`src/rtl/tmds_pkg.sv`:
```
// -----------------------------------------------------------------------------
// tmds_pkg
// Shared TMDS definitions used by the receive-side word aligner and by the
// transmit-side encoder: the four control-period tokens, the aligner FSM
// state encoding and small helpers for token decode/encode and bit-offset
// stepping.
// -----------------------------------------------------------------------------
package tmds_pkg;

   // Control tokens, indexed by {C1,C0}.
   localparam logic [9:0] TOK_CTRL0 = 10'h354;   // {C1,C0} = 00
   localparam logic [9:0] TOK_CTRL1 = 10'h0AB;   // {C1,C0} = 01
   localparam logic [9:0] TOK_CTRL2 = 10'h154;   // {C1,C0} = 10
   localparam logic [9:0] TOK_CTRL3 = 10'h2AB;   // {C1,C0} = 11

   // Highest legal bit offset within the 10-bit word.
   localparam logic [3:0] OFFSET_MAX = 4'd9;

   typedef enum logic [1:0] {
      ST_SEARCH = 2'd0,
      ST_VERIFY = 2'd1,
      ST_LOCKED = 2'd2
   } tmds_state_e;

   typedef struct packed {
      logic       valid;
      logic [1:0] ctrl;
   } tmds_tok_t;

   // Classify a word: valid=1 with its {C1,C0} when it is a control token,
   // otherwise valid=0 and ctrl=00.
   function automatic tmds_tok_t tmds_token_decode(input logic [9:0] word);
      tmds_tok_t t;
      t.valid = 1'b0;
      t.ctrl  = 2'b00;
      case (word)
         TOK_CTRL0: begin t.valid = 1'b1; t.ctrl = 2'b00; end
         TOK_CTRL1: begin t.valid = 1'b1; t.ctrl = 2'b01; end
         TOK_CTRL2: begin t.valid = 1'b1; t.ctrl = 2'b10; end
         TOK_CTRL3: begin t.valid = 1'b1; t.ctrl = 2'b11; end
         default:   begin t.valid = 1'b0; t.ctrl = 2'b00; end
      endcase
      return t;
   endfunction

   // Control-period token for a given {C1,C0} (transmit side).
   function automatic logic [9:0] tmds_ctrl_token(input logic [1:0] ctrl);
      logic [9:0] w;
      case (ctrl)
         2'b00:   w = TOK_CTRL0;
         2'b01:   w = TOK_CTRL1;
         2'b10:   w = TOK_CTRL2;
         2'b11:   w = TOK_CTRL3;
         default: w = TOK_CTRL0;
      endcase
      return w;
   endfunction

   // Step the bit offset modulo 10.
   function automatic logic [3:0] tmds_next_offset(input logic [3:0] offset);
      logic [3:0] nx;
      if (offset >= OFFSET_MAX) begin
         nx = 4'd0;
      end else begin
         nx = offset + 4'd1;
      end
      return nx;
   endfunction

endpackage

```
`src/rtl/tmds_word_aligner_if.sv`:
```
// -----------------------------------------------------------------------------
// tmds_word_aligner_if
// Data-path bundle of the TMDS word aligner.
//   i_data   [9:0] unaligned deserializer word, bit 0 earliest on the wire
//   o_data   [9:0] aligned TMDS word
//   o_token        o_data is a control token
//   o_ctrl   [1:0] decoded {C1,C0} when o_token=1, else 00
//   o_locked       alignment locked
//   o_offset [3:0] current bit offset, 0..9
// slave  = aligner side, master = deserializer/sink side.
// -----------------------------------------------------------------------------
interface tmds_word_aligner_if;
   logic [9:0] i_data;
   logic [9:0] o_data;
   logic       o_token;
   logic [1:0] o_ctrl;
   logic       o_locked;
   logic [3:0] o_offset;

   modport slave (
      input  i_data,
      output o_data,
      output o_token,
      output o_ctrl,
      output o_locked,
      output o_offset
   );

   modport master (
      output i_data,
      input  o_data,
      input  o_token,
      input  o_ctrl,
      input  o_locked,
      input  o_offset
   );
endinterface

```
`src/rtl/tmds_bit_shifter.sv`:
```
// -----------------------------------------------------------------------------
// tmds_bit_shifter
// Combinational 20-to-10 extraction: o_word = i_window[i_offset+9 : i_offset].
//   i_window [19:0] two consecutive deserializer words, bit 0 earliest
//   i_offset [3:0]  bit offset, 0..9
//   o_word   [9:0]  extracted word
// -----------------------------------------------------------------------------
module tmds_bit_shifter (
   input  logic [19:0] i_window,
   input  logic [3:0]  i_offset,
   output logic [9:0]  o_word
);

   // Select the 10-bit slice starting at the requested offset.
   always_comb begin
      o_word = i_window[9:0];
      case (i_offset)
         4'd0:    o_word = i_window[9:0];
         4'd1:    o_word = i_window[10:1];
         4'd2:    o_word = i_window[11:2];
         4'd3:    o_word = i_window[12:3];
         4'd4:    o_word = i_window[13:4];
         4'd5:    o_word = i_window[14:5];
         4'd6:    o_word = i_window[15:6];
         4'd7:    o_word = i_window[16:7];
         4'd8:    o_word = i_window[17:8];
         4'd9:    o_word = i_window[18:9];
         // Offsets above 9 are never produced; the natural continuation
         // (offset 10 = the newest whole word) is used as the safe value.
         default: o_word = i_window[19:10];
      endcase
   end

endmodule

```
`src/rtl/tmds_word_aligner.sv`:
```
// -----------------------------------------------------------------------------
// tmds_word_aligner
// Finds the 10-bit word boundary in a 1:10 deserialized TMDS lane by hunting
// for control tokens, one bit offset at a time.
//   i_clk           parallel (pixel) clock
//   i_rst           asynchronous, active-high reset
//   bus (slave)     i_data in; o_data, o_token, o_ctrl, o_locked, o_offset out
// Parameters:
//   SEARCH_WINDOW   cycles spent at one offset without a token before stepping
//   LOCK_RUN        consecutive tokens needed to declare lock (>= 2)
//   LOSS_WINDOW     token-free cycles tolerated while locked
// Latency i_data -> o_data is 2 cycles at offset 0.
// -----------------------------------------------------------------------------
module tmds_word_aligner
   import tmds_pkg::*;
#(
   parameter int SEARCH_WINDOW = 4096,
   parameter int LOCK_RUN      = 16,
   parameter int LOSS_WINDOW   = 1048576
) (
   input  logic               i_clk,
   input  logic               i_rst,
   tmds_word_aligner_if.slave bus
);

   localparam int TW = (SEARCH_WINDOW > 1) ? $clog2(SEARCH_WINDOW) : 1;
   localparam int RW = (LOCK_RUN      > 1) ? $clog2(LOCK_RUN)      : 1;
   localparam int LW = (LOSS_WINDOW   > 1) ? $clog2(LOSS_WINDOW)   : 1;

   localparam logic [TW-1:0] TIMER_LAST = TW'(SEARCH_WINDOW - 1);
   localparam logic [RW-1:0] RUN_LAST   = RW'(LOCK_RUN - 1);
   localparam logic [LW-1:0] LOSS_LAST  = LW'(LOSS_WINDOW - 1);

   logic [9:0]    prev_r;
   logic [19:0]   window_s;
   logic [9:0]    aligned_s;
   tmds_tok_t     tok_s;

   tmds_state_e   state_r,  state_nx_s;
   logic [3:0]    offset_r, offset_nx_s;
   logic [TW-1:0] timer_r,  timer_nx_s;
   logic [RW-1:0] run_r,    run_nx_s;
   logic [LW-1:0] loss_r,   loss_nx_s;

   logic [9:0]    data_r;
   logic          token_r;
   logic [1:0]    ctrl_r;
   logic          locked_r;

   // Window W = {current, previous}; W[0] is the earliest bit.
   assign window_s = {bus.i_data, prev_r};

   tmds_bit_shifter u_shifter (
      .i_window (window_s),
      .i_offset (offset_r),
      .o_word   (aligned_s)
   );

   assign tok_s = tmds_token_decode(aligned_s);

   // Alignment FSM: next state, offset and counter values.
   always_comb begin
      state_nx_s  = state_r;
      offset_nx_s = offset_r;
      timer_nx_s  = timer_r;
      run_nx_s    = run_r;
      loss_nx_s   = loss_r;
      case (state_r)
         ST_SEARCH: begin
            if (tok_s.valid) begin
               state_nx_s = ST_VERIFY;
               run_nx_s   = RW'(1'b1);
               timer_nx_s = {TW{1'b0}};
            end else if (timer_r == TIMER_LAST) begin
               offset_nx_s = tmds_next_offset(offset_r);
               timer_nx_s  = {TW{1'b0}};
            end else begin
               timer_nx_s = timer_r + TW'(1'b1);
            end
         end
         ST_VERIFY: begin
            if (tok_s.valid) begin
               if (run_r == RUN_LAST) begin
                  state_nx_s = ST_LOCKED;
                  run_nx_s   = {RW{1'b0}};
                  loss_nx_s  = {LW{1'b0}};
               end else begin
                  run_nx_s = run_r + RW'(1'b1);
               end
            end else begin
               // A broken run retries the same offset from a fresh window.
               state_nx_s = ST_SEARCH;
               run_nx_s   = {RW{1'b0}};
               timer_nx_s = {TW{1'b0}};
            end
         end
         ST_LOCKED: begin
            if (tok_s.valid) begin
               loss_nx_s = {LW{1'b0}};
            end else if (loss_r == LOSS_LAST) begin
               // The current offset has gone stale; resume hunting at the next one.
               state_nx_s  = ST_SEARCH;
               offset_nx_s = tmds_next_offset(offset_r);
               timer_nx_s  = {TW{1'b0}};
               loss_nx_s   = {LW{1'b0}};
            end else begin
               loss_nx_s = loss_r + LW'(1'b1);
            end
         end
         default: begin
            state_nx_s  = ST_SEARCH;
            offset_nx_s = 4'd0;
            timer_nx_s  = {TW{1'b0}};
            run_nx_s    = {RW{1'b0}};
            loss_nx_s   = {LW{1'b0}};
         end
      endcase
   end

   // State, counters, previous word and registered outputs.
   always_ff @(posedge i_clk or posedge i_rst) begin
      if (i_rst) begin
         state_r  <= ST_SEARCH;
         offset_r <= 4'd0;
         timer_r  <= {TW{1'b0}};
         run_r    <= {RW{1'b0}};
         loss_r   <= {LW{1'b0}};
         prev_r   <= 10'h000;
         data_r   <= 10'h000;
         token_r  <= 1'b0;
         ctrl_r   <= 2'b00;
         locked_r <= 1'b0;
      end else begin
         state_r  <= state_nx_s;
         offset_r <= offset_nx_s;
         timer_r  <= timer_nx_s;
         run_r    <= run_nx_s;
         loss_r   <= loss_nx_s;
         prev_r   <= bus.i_data;
         data_r   <= aligned_s;
         token_r  <= tok_s.valid;
         ctrl_r   <= tok_s.ctrl;
         locked_r <= (state_nx_s == ST_LOCKED);
      end
   end

   assign bus.o_data   = data_r;
   assign bus.o_token  = token_r;
   assign bus.o_ctrl   = ctrl_r;
   assign bus.o_locked = locked_r;
   assign bus.o_offset = offset_r;

endmodule

```
`src/flat_wrapper.sv`:
```
// flat-port wrapper written by rule: the top's interface ports become plain ports
module tmds_word_aligner_flat import tmds_pkg::*;
#(
   parameter int SEARCH_WINDOW = 4096,
   parameter int LOCK_RUN      = 16,
   parameter int LOSS_WINDOW   = 1048576
)
  (i_clk, i_rst, bus_i_data, bus_o_data, bus_o_token, bus_o_ctrl, bus_o_locked, bus_o_offset);
  tmds_word_aligner_if bus_i ();
  input  logic i_clk;
  input  logic i_rst;
  input wire logic [$bits(bus_i.i_data)-1:0] bus_i_data;
  output wire logic [$bits(bus_i.o_data)-1:0] bus_o_data;
  output wire logic [$bits(bus_i.o_token)-1:0] bus_o_token;
  output wire logic [$bits(bus_i.o_ctrl)-1:0] bus_o_ctrl;
  output wire logic [$bits(bus_i.o_locked)-1:0] bus_o_locked;
  output wire logic [$bits(bus_i.o_offset)-1:0] bus_o_offset;
  assign bus_i.i_data = bus_i_data;
  assign bus_o_data = bus_i.o_data;
  assign bus_o_token = bus_i.o_token;
  assign bus_o_ctrl = bus_i.o_ctrl;
  assign bus_o_locked = bus_i.o_locked;
  assign bus_o_offset = bus_i.o_offset;
  tmds_word_aligner #(.SEARCH_WINDOW(SEARCH_WINDOW), .LOCK_RUN(LOCK_RUN), .LOSS_WINDOW(LOSS_WINDOW)) u_core (.i_clk(i_clk), .i_rst(i_rst), .bus(bus_i));
endmodule
```
`config.mk`:
```
export PLATFORM = ihp-sg13g2
export DESIGN_NAME = tmds_word_aligner_flat
export DESIGN_NICKNAME = d
export VERILOG_FILES = /design/src/rtl/tmds_pkg.sv /design/src/rtl/tmds_word_aligner_if.sv /design/src/rtl/tmds_bit_shifter.sv /design/src/rtl/tmds_word_aligner.sv /design/src/flat_wrapper.sv
export SDC_FILE = /design/constraint.sdc
export NUM_CORES = 1
export LEC_CHECK = 0
export BUFFER_PORTS_ARGS = -buffer_cell sg13g2_buf_1
export CAP_MARGIN = 20
export CELL_PAD_IN_SITES_DETAIL_PLACEMENT = 2
export CELL_PAD_IN_SITES_GLOBAL_PLACEMENT = 2
export CORE_UTILIZATION = 41
export CTS_CLUSTER_SIZE = 7
export DETAILED_ROUTE_END_ITERATION = 6
export GPL_TIMING_DRIVEN = 0
export PLACE_DENSITY_LB_ADDON = 0.2
export SETUP_SLACK_MARGIN = 0.3
export SYNTH_ARGS = -nofsm -noshare
export SYNTH_HDL_FRONTEND = slang
export SYNTH_SLANG_ARGS = --single-unit
```
`constraint.sdc`:
```
create_clock -name i_clk -period 2 [get_ports i_clk]
set_input_delay 0.3 -clock i_clk [delete_from_list [all_inputs] [get_ports i_clk]]
set_output_delay 0.3 -clock i_clk [all_outputs]
set_load 0.005 [all_outputs]
```
After elaboration in Yosys (flattened, before gate mapping)

Cells that the tools add are included.

Output and inout port bits: 18
Input bits: 12
Flip-flop bits (word level): 66
Word-level logic and storage cells: 80

Mux-type cells: 29
Eq/ne operators: 27
Bitwise operators: 3
$lt $le $gt $ge: 1
$add $sub $neg: 4
Reductions and logical operators: 6

Operators with widths:

| operator                                                                | number |
|---|---|
| 10-bit one-hot mux with 10 select lines                                 | 1 |
| 20-bit two-way mux                                                      | 4 |
| 12-bit two-way mux                                                      | 5 |
| 20-bit one-hot mux with 3 select lines                                  | 1 |
| 12-bit one-hot mux with 3 select lines                                  | 1 |
| 4-bit two-way mux                                                       | 8 |
| 4-bit one-hot mux with 3 select lines                                   | 2 |
| 20-bit by 1-bit adder with 20-bit output, second input constant         | 1 |
| 10-bit equality test, second input constant                             | 2 |
| 20-bit equality test, second input constant                             | 1 |
| 4-bit by 3-bit equality test with 1-bit output, second input constant   | 4 |
| 12-bit by 1-bit adder with 12-bit output, second input constant         | 1 |
| 12-bit equality test, second input constant                             | 1 |
| 4-bit equality test, second input constant                              | 3 |
| 3-bit one-hot mux with 4 select lines                                   | 1 |
| 10-bit by 8-bit equality test with 1-bit output, second input constant  | 1 |
| 10-bit by 9-bit equality test with 1-bit output, second input constant  | 1 |
| 2-bit two-way mux                                                       | 5 |
| 2-bit by 1-bit inequality test with 1-bit output, second input constant | 5 |
| 4-bit by 1-bit adder with 4-bit output, second input constant           | 2 |
| 4-bit by 2-bit equality test with 1-bit output, second input constant   | 2 |
| 2-bit inequality test, second input constant                            | 3 |
| 2-bit one-hot mux with 3 select lines                                   | 1 |
| 3-bit AND reduction                                                     | 2 |
| other kinds (9)                                                         | 12 |

Depth between registers and ports, before layout

Gate-level depths: netlist of the first run.

Depth after elaboration: 7
Mapped depth: 15
Mapped depth without buffers: 13

By module

A second synthesis of the first run with hierarchy kept.

Cells, all modules: 504
Area, all modules: 7654.2 sq um

Modules (own cells, without submodules):

| module            | cells an instance | seq. area each (sq um) | times used | area each (sq um) |
|---|---|---|---|---|
| tmds_word_aligner | 324               | 3184.3                 | 1          | 5588.2 |
| tmds_bit_shifter  | 180               | 0.0                    | 1          | 2066.0 |

Least setup slack after synthesis of the first run

No wires, ideal clock.

Path kind: register to register
From: register u_core.offset_r[2] (netlist: u_core.bus.o_offset[2])
To: register u_core.offset_r[0] (netlist: u_core.bus.o_offset[0])
Buffers on the path: 2
Setup slack: 0.148 ns
Data required time: 1.884 ns
Period minus slack after synthesis: 1.852 ns
Cell stages (with the launch flop): 15
Setup time: 0.116 ns
Arrival time: 1.737 ns
Path through: dfrbpq_1 > buf_16 > mux2_1 > mux4_1 > and2_1 > a21oi_2 > inv_2 > nor4_2 > and4_1 > nand2_2 > inv_2 > buf_8 > or4_1 > and4_1 > or2_1

Longest elaborated chain between the ends: 6
Elaborated cells between the ends (all ways): 26
Classes of those cells: order compare (1); eq/ne (15); mux (8); reduce/logical (2)

RTL lines:

| element                                      | line                     | source |
|---|---|---|
| start, declared                              | tmds_word_aligner.sv:40  | `logic [3:0] offset_r, offset_nx_s;` |
| start signal, assigned                       | tmds_word_aligner.sv:135 | `offset_r <= offset_nx_s;` |
| 4-bit equality test (tied with other cells)  | tmds_bit_shifter.sv:17   | `case (i_offset)` |
| 10-bit one-hot mux with 10 select lines *    | tmds_bit_shifter.sv:17   |  |
| named net u_core.aligned_s[4]                | tmds_word_aligner.sv:36  | `logic [9:0] aligned_s;` |
| 10-bit equality test (tied with other cells) | tmds_pkg.sv:36           | `case (word)` |
| 3-bit one-hot mux with 4 select lines *      | tmds_pkg.sv:36           |  |
| 2-bit inequality test (no line)              | --                       |  |
| 5-bit AND reduction (no line) *              | --                       |  |

Mark *: on every way through the listed nets, which the timed path passes. The rest lies on a longest branch. The select of a mux whose other input is x is not followed.
A chain may end at the register's enable or synchronous reset.

Worst setup path after layout of the first run

From: register u_core.offset_r[1] (netlist: u_core.bus.o_offset[1])
To: register u_core.run_r[2]

Longest elaborated chain between the ends: 6
Elaborated cells between the ends (all ways): 20
Classes of those cells: eq/ne (14); mux (4); reduce/logical (2)

RTL lines:

| element                                                                               | line                     | source |
|---|---|---|
| 4-bit equality test (tied with other cells)                                           | tmds_bit_shifter.sv:17   |  |
| 10-bit one-hot mux with 10 select lines *                                             | tmds_bit_shifter.sv:17   |  |
| 10-bit equality test (tied with other cells)                                          | tmds_pkg.sv:36           |  |
| 3-bit one-hot mux with 4 select lines *                                               | tmds_pkg.sv:36           |  |
| 4-bit two-way mux or 2-bit by 1-bit inequality test with 1-bit output (tied branches) | --                       |  |
| 4-bit one-hot mux with 3 select lines or 2-bit AND reduction (tied branches)          | --                       |  |
| end signal, assigned                                                                  | tmds_word_aligner.sv:126 | `run_r <= {RW{1'b0}};` |
| end signal, assigned                                                                  | tmds_word_aligner.sv:137 | `run_r <= run_nx_s;` |
| end, declared                                                                         | tmds_word_aligner.sv:42  | `logic [RW-1:0] run_r, run_nx_s;` |

Mark *: on every way between the ends. The rest lies on a longest branch, timed or not.

==> metrics list, run 1 <==
* Run status: finished with violations
- Violated checks: fanout limit, setup timing
* Count of hold buffers inserted by post-cts repair: 0
- Post-synthesis instance total: around 550
* Worst min path class: primary input to flip-flop
* Diodes inserted: 0
* Row count: 37
* Drt initial violations: between 600 and 700
- Relative to the synthesized area, the layout overhead comes to 37.2%.
- After clock tree synthesis, the clock-pin slew on the worst setup and hold paths is 0.03 ns.
- Count of inserted tapcells: 0
* Clock Tree Root: sg13g2_buf_8
* Worst path required time: ~2.2 ns
- Counting distinct cell types in the post-synthesis netlist gives 42.
* Synth Warn #: 1
- Post-DP HPWL: approximately 18000 µm
* Maximum clock skew at final layout: about 0.0047 ns
- The worst setup path is captured at a flip-flop.
- For this design the ratio of total power to cell area is 347 nW/µm².
* Critical path launch point type: flip-flop
- Hold slack: slightly below 0.1 ns
* Maximum number of pins on one net before global-route repair: 17
- Most Frequent Cell on Critical Path: sg13g2_buf_16
- Critical Path Max Stage Delay: around 0.25 ns
- Number of max-cap violations: 0
- The signal on the critical path passes through buf_16 -> buf_16 -> buf_16 -> buf_16 -> mux2_1 -> a221oi_1 -> a22oi_1 -> buf_4 -> nor3_2 -> buf_1 -> nor4_2 -> and4_1 -> buf_8 -> buf_16 -> buf_4 -> buf_8 -> buf_1 -> o21ai_1 -> nand3_1 -> o21ai_1.
- Dividing the detail-routed via count by the number of cells gives around 7.4.
- Clock tree synthesis inserted a total of 17 buffers.
- In the finished design, the share of the clock period the worst path needs comes to 1.25.
- The final number of hold-violating endpoints is 0.
- Overall Global Routing Usage: 0.125
- Number of design rule violations left after detail routing: 0
- Crit path max fanout: 7
* Via count: approximately 5600
* Ratio of cells with drive above 1 in the final layout: 0.217
- The first global-routing pass estimated around 43000 µm of wire.
- Once routing completed, OpenROAD measured the worst setup slack at -0.501 ns.
- The clock passes through at most 2 buffers.
- Clock latency on the worst-skew pair, taken at its later pin, is around 0.30 ns.
- Summed over all layers, the routed wires come to approximately 34000 µm.
* Core area: roughly 20000 µm²
* DIE WIDTH: about 180 µm
* # setup viols final: 45
- Mean instance size in the synthesized netlist: between 15 and 20 µm²
- Input and output buffers added on the ports amount to 29.
* Count of nets after finishing: roughly 760
- Routed WL per cell: 44.5 µm
- Residual antenna-violating net count after detailed routing: 0
- Initial standard-cell utilization of the core: 0.422
- For this run, the leading register cell type out of synthesis is sg13g2_dfrbpq_1.
- Transition time of the tightest slew-check pin: 0.340 ns
- Synthesized area: 8440 µm²
- Sequential share of the synthesized area: 0.377
- The initial antenna violation count was 0.
- The number of nets in the synthesized netlist is 566.
* Number of register bits inferred by synthesis: 65
- H-tree lvl count: 4
* Worst supply voltage drop on vdd: 0.00770 V
- Max-slew violation count: 0
- Max-fanout violation count: 1
- In this run the static leakage power is slightly above 600 nW.
- Number of I/O pins: 30
* Setup repair after global routing missed its margin: yes
* Leftover overflow at the end of global routing: 0
- The first detailed-routing pass ran for 5 iterations.
- Die outline height: 178 µm
- Headroom to the max-slew limit came out at 0.864.
- R2R setup slack: -0.50 ns
- Fill cells in the final layout number roughly 1200.
- Via count of the first global-routing pass: about 5300
- Slowest library cell on the worst path: sg13g2_o21ai_1
- Final Critical Period: between 2 and 3 ns
* Arr. time, crit path: between 2 and 3 ns
- For this run, the top clock speed supported by timing is about 0.40 GHz.
- TritonCTS built the clock tree.
* Total die area: 31900 µm²
* Routability-driven placement congestion ratio: approximately 0.49
- The setup path with the least slack is of type flip-flop to flip-flop.
- The clock drives 65 sinks.
* Sum Neg Setup Slack: -18.69 ns
==> layout make-up <==
cell class                 count  area, µm²  area share
buffer                        45        911      0.0786
clock buffer                  17        749      0.0647
clock inverter                15       81.6     0.00705
inverter                      41        243      0.0210
multi-input combinational    403       4300       0.371
sequential                    65       3190       0.276
timing repair buffer         171       2100       0.182
==> registers in the layout, summed over array words and instances, names as in the netlist <==
signal and count:
u_core.state_r 1, u_core.run_r 4, u_core.prev_r 10, u_core.bus.o_ctrl 2, u_core.bus.o_data 10, u_core.bus.o_locked 1, u_core.bus.o_offset 4, u_core.loss_r 20
u_core.bus.o_token 1, u_core.timer_r 12
==> repair_timing <==
item / in CTS / in global routing
gates cloned: 0 / 0
pin swaps: 41 / 34
endpoints found under the setup margin: 54 / 46
gates resized for setup: 105 / 37
setup buffers: 68 / 30
==> path summary, 6_finish.rpt <==
| kind | from | to | cells after the start |
|---|---|---|---|
| worst min-delay path | bus_i_data[8] | u_core.prev_r[8] | 1 |
| min in group asynchronous | i_rst | u_core.prev_r[5] | 4 |
| max in group asynchronous | i_rst | u_core.loss_r[5] | 6 |
| worst min register to register | u_core.loss_r[11] | u_core.loss_r[11] | 2 |
| worst max register to register | u_core.bus.o_offset[1] | u_core.run_r[2] | 20 |
| worst max-delay path | u_core.bus.o_offset[1] | u_core.run_r[2] | 20 |
==> cell usage after synthesis (11+ instances only) <==
master / n / area share
sg13g2_a21o_1: 17 / 0.026
sg13g2_a21oi_1: 17 / 0.018
sg13g2_a22oi_1: 27 / 0.035
sg13g2_and2_1: 21 / 0.023
sg13g2_buf_8: 11 / 0.031
sg13g2_dfrbpq_1: 65 / 0.38
sg13g2_inv_1: 37 / 0.024
sg13g2_mux2_1: 17 / 0.037
sg13g2_nand2_1: 33 / 0.028
sg13g2_nand2b_1: 18 / 0.019
sg13g2_nand3_1: 32 / 0.034
sg13g2_nand4_1: 16 / 0.021
sg13g2_nor2_1: 27 / 0.023
sg13g2_nor3_1: 15 / 0.016
sg13g2_o21ai_1: 64 / 0.069
==> worst max-delay path: cells and delay by family (launching register included) <==
kind	cells	cell delay, ns
AND/OR/NAND/NOR	4	0.50
buffers and inverters	11	0.87
flip-flops	1	0.21
AO/OA/AOI/OAI	4	0.59
multiplexers	1	0.17
==> where the power goes <==
group	internal (mW)	total [mW]	switching, mW
clock	1.22	1.79	0.574
combinational	0.124	0.304	0.180
sequential	1.85	1.92	0.0642
total	3.20	4.02	0.818
==> cell families (layout without fill, tap and decap cells) <==
logic type,count (synthesis),count (layout),synth area share
AND/OR/NAND/NOR,243,243,0.284
AO/OA/AOI/OAI,137,137,0.168
buffers and inverters,86,289,0.121
flip-flops,65,65,0.377
multiplexers,19,19,0.0434
XOR/XNOR,4,4,0.00688
==> metal layers <==
| layer | global-route usage | wire (µm) |
|---|---|---|
| Metal5 | 0 | 277 |
| Metal4 | 0.00142 | 2510 |
| Metal3 | 0.184 | 13500 |
| Metal2 | 0.332 | 17400 |
==> through the flow <==
stage	cells	total power, mW	setup WS [ns]	utilization	area, µm²
after floorplan	554	2.08	0.209	-	8450
after CTS	727	3.94	-0.216	0.554	11100
after detailed placement	627	2.16	-1.34	0.449	8980
after global placement	583	2.14	-0.233	0.433	8660
after global routing	757	4.12	-0.606	0.579	11600
final	757	4.02	-0.501	0.579	11600
==> placed cells by master (no fill, tap or decap), drive strengths merged, types with 3 or more instances in the layout <==
cell type,synthesis,routed
nand3,32,32
or4,5,5
mux2,18,18
and3,10,10
nand2b,19,19
nor2b,13,13
buf,45,233
a21oi,21,21
inv,41,56
xor2,3,3
nor3,19,19
and4,9,9
a221oi,8,8
or2,8,8
dfrbpq,65,65
and2,21,21
a21o,17,17
nand4,16,16
nand2,36,36
o21ai,64,64
nor4,13,13
nand3b,10,10
a22oi,27,27
nor2,31,31
Power figures use the tool's default switching activity.
==> inputs of run 2 (changes only) <==
--- a/config.mk
+++ b/config.mk
@@ -5,14 +5,13 @@
 export SDC_FILE = /design/constraint.sdc
 export NUM_CORES = 1
 export LEC_CHECK = 0
-export BUFFER_PORTS_ARGS = -buffer_cell sg13g2_buf_1
+export BUFFER_PORTS_ARGS = -buffer_cell sg13g2_buf_2
 export CAP_MARGIN = 20
 export CELL_PAD_IN_SITES_DETAIL_PLACEMENT = 2
 export CELL_PAD_IN_SITES_GLOBAL_PLACEMENT = 2
 export CORE_UTILIZATION = 41
 export CTS_CLUSTER_SIZE = 7
 export DETAILED_ROUTE_END_ITERATION = 6
-export GPL_TIMING_DRIVEN = 0
 export PLACE_DENSITY_LB_ADDON = 0.2
 export SETUP_SLACK_MARGIN = 0.3
 export SYNTH_ARGS = -nofsm -noshare
==> run 2 against run 1 <==
Effect of this change:
- the run still ends with fanout limit, setup timing unresolved
- core utilization down 2.7 points
- combinational power up 3%
- worst hold slack worse by 0.0027 ns
- clock-buffer cell count unchanged
- first-iteration DRC count down 20%
- setup slack better by 0.12 ns
- non-clock buffer count up 19
- sequential power about the same
- wire length down 0.36%
- sequential cell count unchanged
- global-route usage down 0.42 points
==> metrics list, run 2 (synthesis results as in run 1) <==
- Diodes inserted: 0 (unchanged)
- Overall Global Routing Usage: 0.121 (-0.00425)
- Count of inserted tapcells: 0 (unchanged)
- The number of buffers created by CTS is 17 (unchanged).
- Ratio of cells with drive above 1 in the final layout: 0.213 (-0.00402)
- Area of all sequential standard cells: 3190 µm² (unchanged)
* Total number of clock tree sinks: 65 (unchanged)
- Via count of the first global-routing pass: 5531 (+3.5%)
- The maximum number of pins on one net before global-route repair was 17 (unchanged).
* Number of vias per cell: 7.52 (+1.1%)
- Kind of cell with the highest combined delay on the critical path: buffers and inverters
- The net count of the finished layout was 775 (+2.5%).
* Worst Min Path Start: bus_i_data[8]
- Layout overhead on the synthesized area: 30.9%
* Leftover overflow at the end of global routing: 0 (unchanged)
- Total design power: 4.05 mW (+0.79%)
* Register containing the most flip-flops in the final layout: u_core.loss_r
* Multi-input gate area: 4300 µm² (-0.13%)
- The delay of the slowest cell on the worst path was 0.30 ns (+0.05 ns).
* # setup viols final: 45 (unchanged)
* Routability-driven placement congestion ratio: 0.495 (+0.77%)
- Residual antenna-violating net count after detailed routing: 0 (unchanged)
- The number of buffers and inverters on the critical path was 6 (-5).
- The via count came to 5839 (+3.7%).
- The half-perimeter wire length of the detailed placement result came to 16900 µm (-4.4%).
* WL Metal3: 13300 µm (-1.3%)
- Max-slew violation count: 0 (unchanged)
- Die outline height: 178 µm (unchanged)
- Setup repair after global routing could not meet its margin everywhere.
* Final wirelength: 33600 µm (-0.36%)
* H-tree lvl count: 4 (unchanged)
* Critical Path, Cell by Cell: buf_8 -> buf_1 -> buf_1 -> nand2_1 -> o21ai_1 -> a22oi_1 -> nand3_1 -> buf_2 -> nor2_2 -> nand4_1 -> buf_8 -> a21oi_2 -> buf_2 -> a221oi_1 -> o21ai_1
* Clk Latency, worst-skew pair: 0.30 ns (about the same)
- Flip-flop count of the largest register after layout: 20 (unchanged)
- Number of antenna violations at the first check in global routing: 0 (unchanged)
- Violated checks: fanout limit, setup timing
- The path class of the tightest hold or removal check is primary input to flip-flop.
- Run status: finished with violations
- The floorplan die area is 31900 µm² (unchanged).
- Initial standard-cell utilization of the core: 0.422 (unchanged)
- The startpoint identified for the worst register-to-register timing path is u_core.bus.o_offset[3].
* Core area: 20000 µm² (unchanged)
* Row count: 37 (unchanged)
- Beginning of the critical path: u_core.bus.o_offset[3]
* Routed Metal4 length: 2660 µm (+6.1%)
* Fmax: 0.419 GHz (+4.9%)
- Worst path required time: 2.16 ns (about the same)
* Count of hold buffers inserted by post-cts repair: 0 (unchanged)
- Power density cells: 366 nW/µm² (+5.7%)
* Leading cell type in the layout, fill and taps excluded: sg13g2_buf_1
- Biggest registers after layout: u_core.loss_r x20, u_core.timer_r x12
* Final Critical Period: 2.39 ns (-0.116 ns)
- Length of routed wiring on Metal2: 17500 µm (+0.48%)
- The leakage power figure came to 634 nW (+2.7%).
- STA classifies the critical path startpoint as a flip-flop.
* Clock Tree Root: sg13g2_buf_8
- The total iterations of the first detailed-routing run came to 5 (unchanged).
- The count of fill cells added during filler insertion came to 1238 (+1.8%).
* Final setup margin: -0.385 ns (+0.116 ns)
- Slowest library cell on the worst path: sg13g2_nand4_1
- Final Hold Fails: 0 (unchanged)
- STA classifies the critical path endpoint as a flip-flop.
* IO Port Bufs: 29 (unchanged)
- The clock-pin slew of the registers on the worst-case setup and hold paths came to 0.03 ns (about the same).
* Area of placed instances: 9130 µm² (+1.6%)
* Post-route cell area: 11000 µm² (-4.6%)
- Number of max-cap violations: 0 (unchanged)
- Number of I/O pins: 30 (unchanged)
- The worst hold margin came to 0.0944 ns (-0.00268 ns).
- The final clock skew was 0.00853 ns (+0.00380 ns).
- Max-fanout violation count: 1 (unchanged)
* Worst supply voltage drop on vdd: 0.00543 V (-29%)
- The arrival time of data at the critical path endpoint was 2.55 ns (-0.12 ns).
- Transition time of the tightest slew-check pin: 0.362 ns (+0.0214 ns)
* First-pass GRT wire length: 42300 µm (-1.9%)
- The critical path is of the flip-flop to flip-flop type.
- The starting DRC count in detailed routing was 488 (-20%).
* Routed WL per cell: 43.2 µm (-2.8%)
- The share of the cycle needed by the critical path after routing was 1.19 (-0.0581).
- Crit path max fanout: 7 (unchanged)
- The library cells used most frequently in the layout, excluding fill and tap cells, are sg13g2_buf_1, sg13g2_o21ai_1, sg13g2_dfrbpq_1, sg13g2_buf_2, sg13g2_inv_1.
* Maximum root-to-sink buffer count: 2 (unchanged)
- DIE WIDTH: 178 µm (unchanged)
- The tightest slew margin relative to the limit came to 0.856 (-0.00854).
* Number of design rule violations left after detail routing: 0 (unchanged)
- CTS tree: done
run 2: cell count changes in the layout (fill, tap and decap cells not counted), sizes merged:
| cell | before | now |
|---|---|---|
| buf | 233 | 252 |
run 2: final timing paths:
| path | end | slack [ns] | depth (start not counted) |
|---|---|---|---|
| worst min register to register | u_core.loss_r[18] | 0.33 | 2 |
| max in group asynchronous | u_core.bus.o_data[7] | 0.96 | 4 |
| worst max register to register | u_core.timer_r[3] | -0.39 | 15 |
| worst max-delay path | u_core.timer_r[3] | -0.39 | 15 |
| min in group asynchronous | u_core.bus.o_offset[1] | 0.39 | 2 |
| worst min-delay path | u_core.prev_r[8] | 0.09 | 1 |
run 2: per-layer routing:
layer   part of all wire  GRT usage  vias to the layer above
Metal2              0.52      0.319                     3032
Metal3              0.40      0.173                      352
Metal5            0.0029    0.00226                        -
Metal4             0.079    0.00539                        7
Metal1                 -          -                     2448
run 2: power by group:
part	total, mW	internal, mW	switching [mW]
Combinational	0.313	0.129	0.184
Clock	1.81	1.22	0.588
Sequential	1.93	1.86	0.0730
Total	4.05	3.20	0.845
run 2: stage by stage:
| stage | setup WS (ns) | instances | setup TNS (ns) | util |
|---|---|---|---|---|
| after floorplan | 0.209 | 554 | 0 | - |
| after global placement | -0.182 | 664 | -4.94 | 0.456 |
| after detailed placement | -0.240 | 664 | -7.73 | 0.456 |
| after CTS | 0.0117 | 739 | 0 | 0.527 |
| after global routing | -0.454 | 776 | -17.19 | 0.552 |
| final | -0.385 | 776 | -13.86 | 0.552 |
run 2: area by class of cell:
class,instances,area share
multi-input combinational,403,0.389
inverter,41,0.0215
timing repair buffer,235,0.225
clock inverter,15,0.00739
sequential,65,0.289
clock buffer,17,0.0678
run 2: worst reg2reg max path: stages, from the launching register on:
cell	delay [ns]
sg13g2_dfrbpq_2	0.24
sg13g2_buf_8	0.11
sg13g2_buf_1	0.10
sg13g2_buf_1	0.14
sg13g2_nand2_1	0.10
sg13g2_o21ai_1	0.13
sg13g2_a22oi_1	0.14
sg13g2_nand3_1	0.11
sg13g2_buf_2	0.14
sg13g2_nor2_2	0.10
sg13g2_nand4_1	0.30
sg13g2_buf_8	0.17
sg13g2_a21oi_2	0.14
sg13g2_buf_2	0.12
sg13g2_a221oi_1	0.10
sg13g2_o21ai_1	0.13
run 2: timing repair:
item	4_1_cts	5_1_grt
gates resized for setup	42	37
pin swaps	23	28
endpoints found under the setup margin	45	46
setup buffers	43	37
==> inputs of run 3 (changes only) <==
--- a/config.mk
+++ b/config.mk
@@ -12,6 +12,7 @@
 export CORE_UTILIZATION = 41
 export CTS_CLUSTER_SIZE = 7
 export DETAILED_ROUTE_END_ITERATION = 6
+export MAX_ROUTING_LAYER = Metal4
 export PLACE_DENSITY_LB_ADDON = 0.2
 export SETUP_SLACK_MARGIN = 0.3
 export SYNTH_ARGS = -nofsm -noshare
==> run 3 against run 2 <==
Effect of this change:
- the run still ends with fanout limit, setup timing unresolved
- wire length is 2.7% higher
- sequential share of layout area is 0.38 points lower
- clock skew is 0.0090 ns higher
- first-iteration DRC count is 20% higher
- critical path type unchanged
==> metrics list, run 3 (synthesis results as in run 1) <==
- Total number of clock tree sinks: 65 (unchanged)
* Row count: 37 (unchanged)
- Final Critical Period: 2.38 ns (-0.00782 ns)
- Total design power: 4.07 mW (+0.61%)
- The maximum fanout along the worst path is 4 (-3).
* Via count: 5843 (+0.069%)
- Maximum clock skew at final layout: 0.0175 ns (+0.00899 ns)
- Setup repair after global routing could not meet its margin everywhere.
* Final Hold Fails: 0 (unchanged)
- The insertion delay of the later-clocked pin in the worst-skew pair was 0.30 ns (about the same).
- The count of fill cells added during filler insertion is 1226 (-0.97%).
- Transition time of the tightest slew-check pin: 0.362 ns (+0.000730 ns)
- Router iterations before antenna repair: 5 (unchanged)
* Critical Path, Cell by Cell: buf_8 -> mux2_1 -> a221oi_1 -> a22oi_1 -> buf_1 -> buf_2 -> nor4_2 -> and4_1 -> nand2_2 -> buf_2 -> buf_8 -> nand3_1 -> buf_1 -> nand4_1 -> nand2_1
- Number of antenna violations at the first check in global routing: 0 (unchanged)
* H-tree lvl count: 4 (unchanged)
* IO Port Bufs: 29 (unchanged)
* Number of I/O pins: 30 (unchanged)
* Worst min path class: primary input to flip-flop
- The power per standard cell area was 364 nW/µm² (-0.73%).
* Maximum number of pins on one net before global-route repair: 17 (unchanged)
- The arrival time of data at the critical path endpoint was 2.54 ns (about the same).
- Violated checks: fanout limit, setup timing
- Crit Path Category: flip-flop to flip-flop
* Biggest registers after layout: u_core.loss_r x20, u_core.timer_r x12
- Worst path required time: 2.16 ns (about the same)
* Slowest library cell on the worst path: sg13g2_dfrbpq_2
- The via density per instance was 7.41 (-1.6%).
- Routed WL per cell: 43.7 µm (+0.99%)
- Leading cell type in the layout, fill and taps excluded: sg13g2_buf_1
- The final antenna-violating net count came to 0 (unchanged).
- Die outline height: 178 µm (unchanged)
- Total die area: 31900 µm² (unchanged)
* Fin util: 0.560 (+0.00744)
- DIE WIDTH: 178 µm (unchanged)
- The worst setup timing slack at the placement stage came to -0.240 ns (unchanged).
* First-pass GRT wire length: 42500 µm (+0.43%)
* Critical Path Max Stage Delay: 0.23 ns (-0.07 ns)
* Count of hold buffers inserted by post-cts repair: 0 (unchanged)
- The diode insertion count for antenna repair was 0 (unchanged).
* Max-fanout violation count: 1 (unchanged)
* Critical path launch point type: flip-flop
- Worst supply voltage drop on vdd: 0.0160 V (+190%)
- Broken down by cell family, the worst path's largest delay share belongs to simple AND/OR/NAND/NOR gates.
- The run finished, with violations left.
- The number of buffers and inverters on the critical path was 6 (unchanged).
- Worst-path clk slew: 0.03 ns (about the same)
* Fmax: 0.421 GHz (+0.33%)
- Fraction of the cycle the final worst path needs: 1.19 (-0.00391)
- Flip-flop count of the largest register after layout: 20 (unchanged)
- The core box area was 20000 µm² (unchanged).
* Slew headroom: 0.855 (about the same)
* Maximum root-to-sink buffer count: 2 (unchanged)
- The share of layout cells above drive strength 1 came to 0.224 (+0.0117).
- Routability-driven placement congestion ratio: 0.612 (+24%)
- The max-slew violation total from the final report is 0 (unchanged).
- # setup viols final: 44 (-2.2%)
- The half-perimeter wire length of the detailed placement result was 16900 µm (unchanged).
- Count of nets after finishing: 788 (+1.7%)
* Number of max-cap violations: 0 (unchanged)
- Final setup margin: -0.377 ns (+0.00782 ns)
- TritonCTS built the clock tree.
* Highest-count cells in the layout ignoring fill and taps: sg13g2_buf_1, sg13g2_o21ai_1, sg13g2_buf_2, sg13g2_dfrbpq_1, sg13g2_inv_1
- Counting flops per register, the top entry is u_core.loss_r.
* Sort of element at the end of the critical path: flip-flop
- Number of design rule violations left after detail routing: 0 (unchanged)
- The number of buffers created by CTS is 17 (unchanged).
- Overall Global Routing Usage: 0.167 (+0.0464)
- Layout overhead on the synthesized area: 32.6%
- Drt initial violations: 587 (+20%)
* Hold slack: 0.103 ns (+0.00868 ns)
* Clock Tree Root: sg13g2_buf_8
- Final wirelength: 34500 µm (+2.7%)
- The total overflow reported by the global router was 0 (unchanged).
- The number of global-route vias before repair was 5555 (+0.43%).
* Count of inserted tapcells: 0 (unchanged)
- Initial standard-cell utilization of the core: 0.422 (unchanged)
- The leakage power figure was 628 nW (-0.95%).
[run 3: cell types whose count changed in the layout (fill, tap and decap cells not counted), sizes merged]
cell | previous run | this run
buf | 252 | 265
[run 3: area by class of cell]
cell class              count  area [µm²]  area share
multi-input cells         403        4320       0.386
clock inverters            15        81.6     0.00729
clock buffers              17         749      0.0669
flip-flops and latches     65        3190       0.285
repair buffers            248        2610       0.234
inverters                  41         238      0.0212
[run 3: routing by layer]
layer / wire, µm / up-vias / track usage
Metal2: 17600 / 2999 / 0.318
Metal4: 3090 / 0 / 0.00511
Metal5: 0 / - / -
Metal3: 13700 / 357 / 0.176
Metal1: - / 2487 / -
[run 3: path summary, 6_finish.rpt]
check | startpoint | end | slack [ns] | cells past startpoint
max | u_core.bus.o_offset[1] | u_core.bus.o_offset[2] | -0.38 | 15
min | bus_i_data[8] | u_core.prev_r[8] | 0.10 | 1
max reg2reg | u_core.bus.o_offset[1] | u_core.bus.o_offset[2] | -0.38 | 15
min reg2reg | u_core.loss_r[18] | u_core.loss_r[18] | 0.33 | 2
max in group asynchronous | i_rst | u_core.bus.o_data[8] | 0.95 | 4
min in group asynchronous | i_rst | u_core.bus.o_offset[0] | 0.39 | 2
[run 3: report_power, final]
group | switching [mW] | total, mW | internal (mW)
clock network | 0.602 | 1.82 | 1.22
logic | 0.193 | 0.320 | 0.128
registers | 0.0756 | 1.93 | 1.85
[run 3: timing repair]
item,in CTS,in global routing
resized for setup,42,43
setup endpoints to repair,45,46
setup buffers,43,50
pin swaps,23,42
[run 3: through the flow]
step                std cells  TNS (ns)  area, µm²
floorplan                 554         0       8450
global placement          664     -4.94       9130
detailed placement        664     -7.73       9130
CTS                       739         0      10500
global route              789    -15.19      11200
finish                    789     -10.0      11200
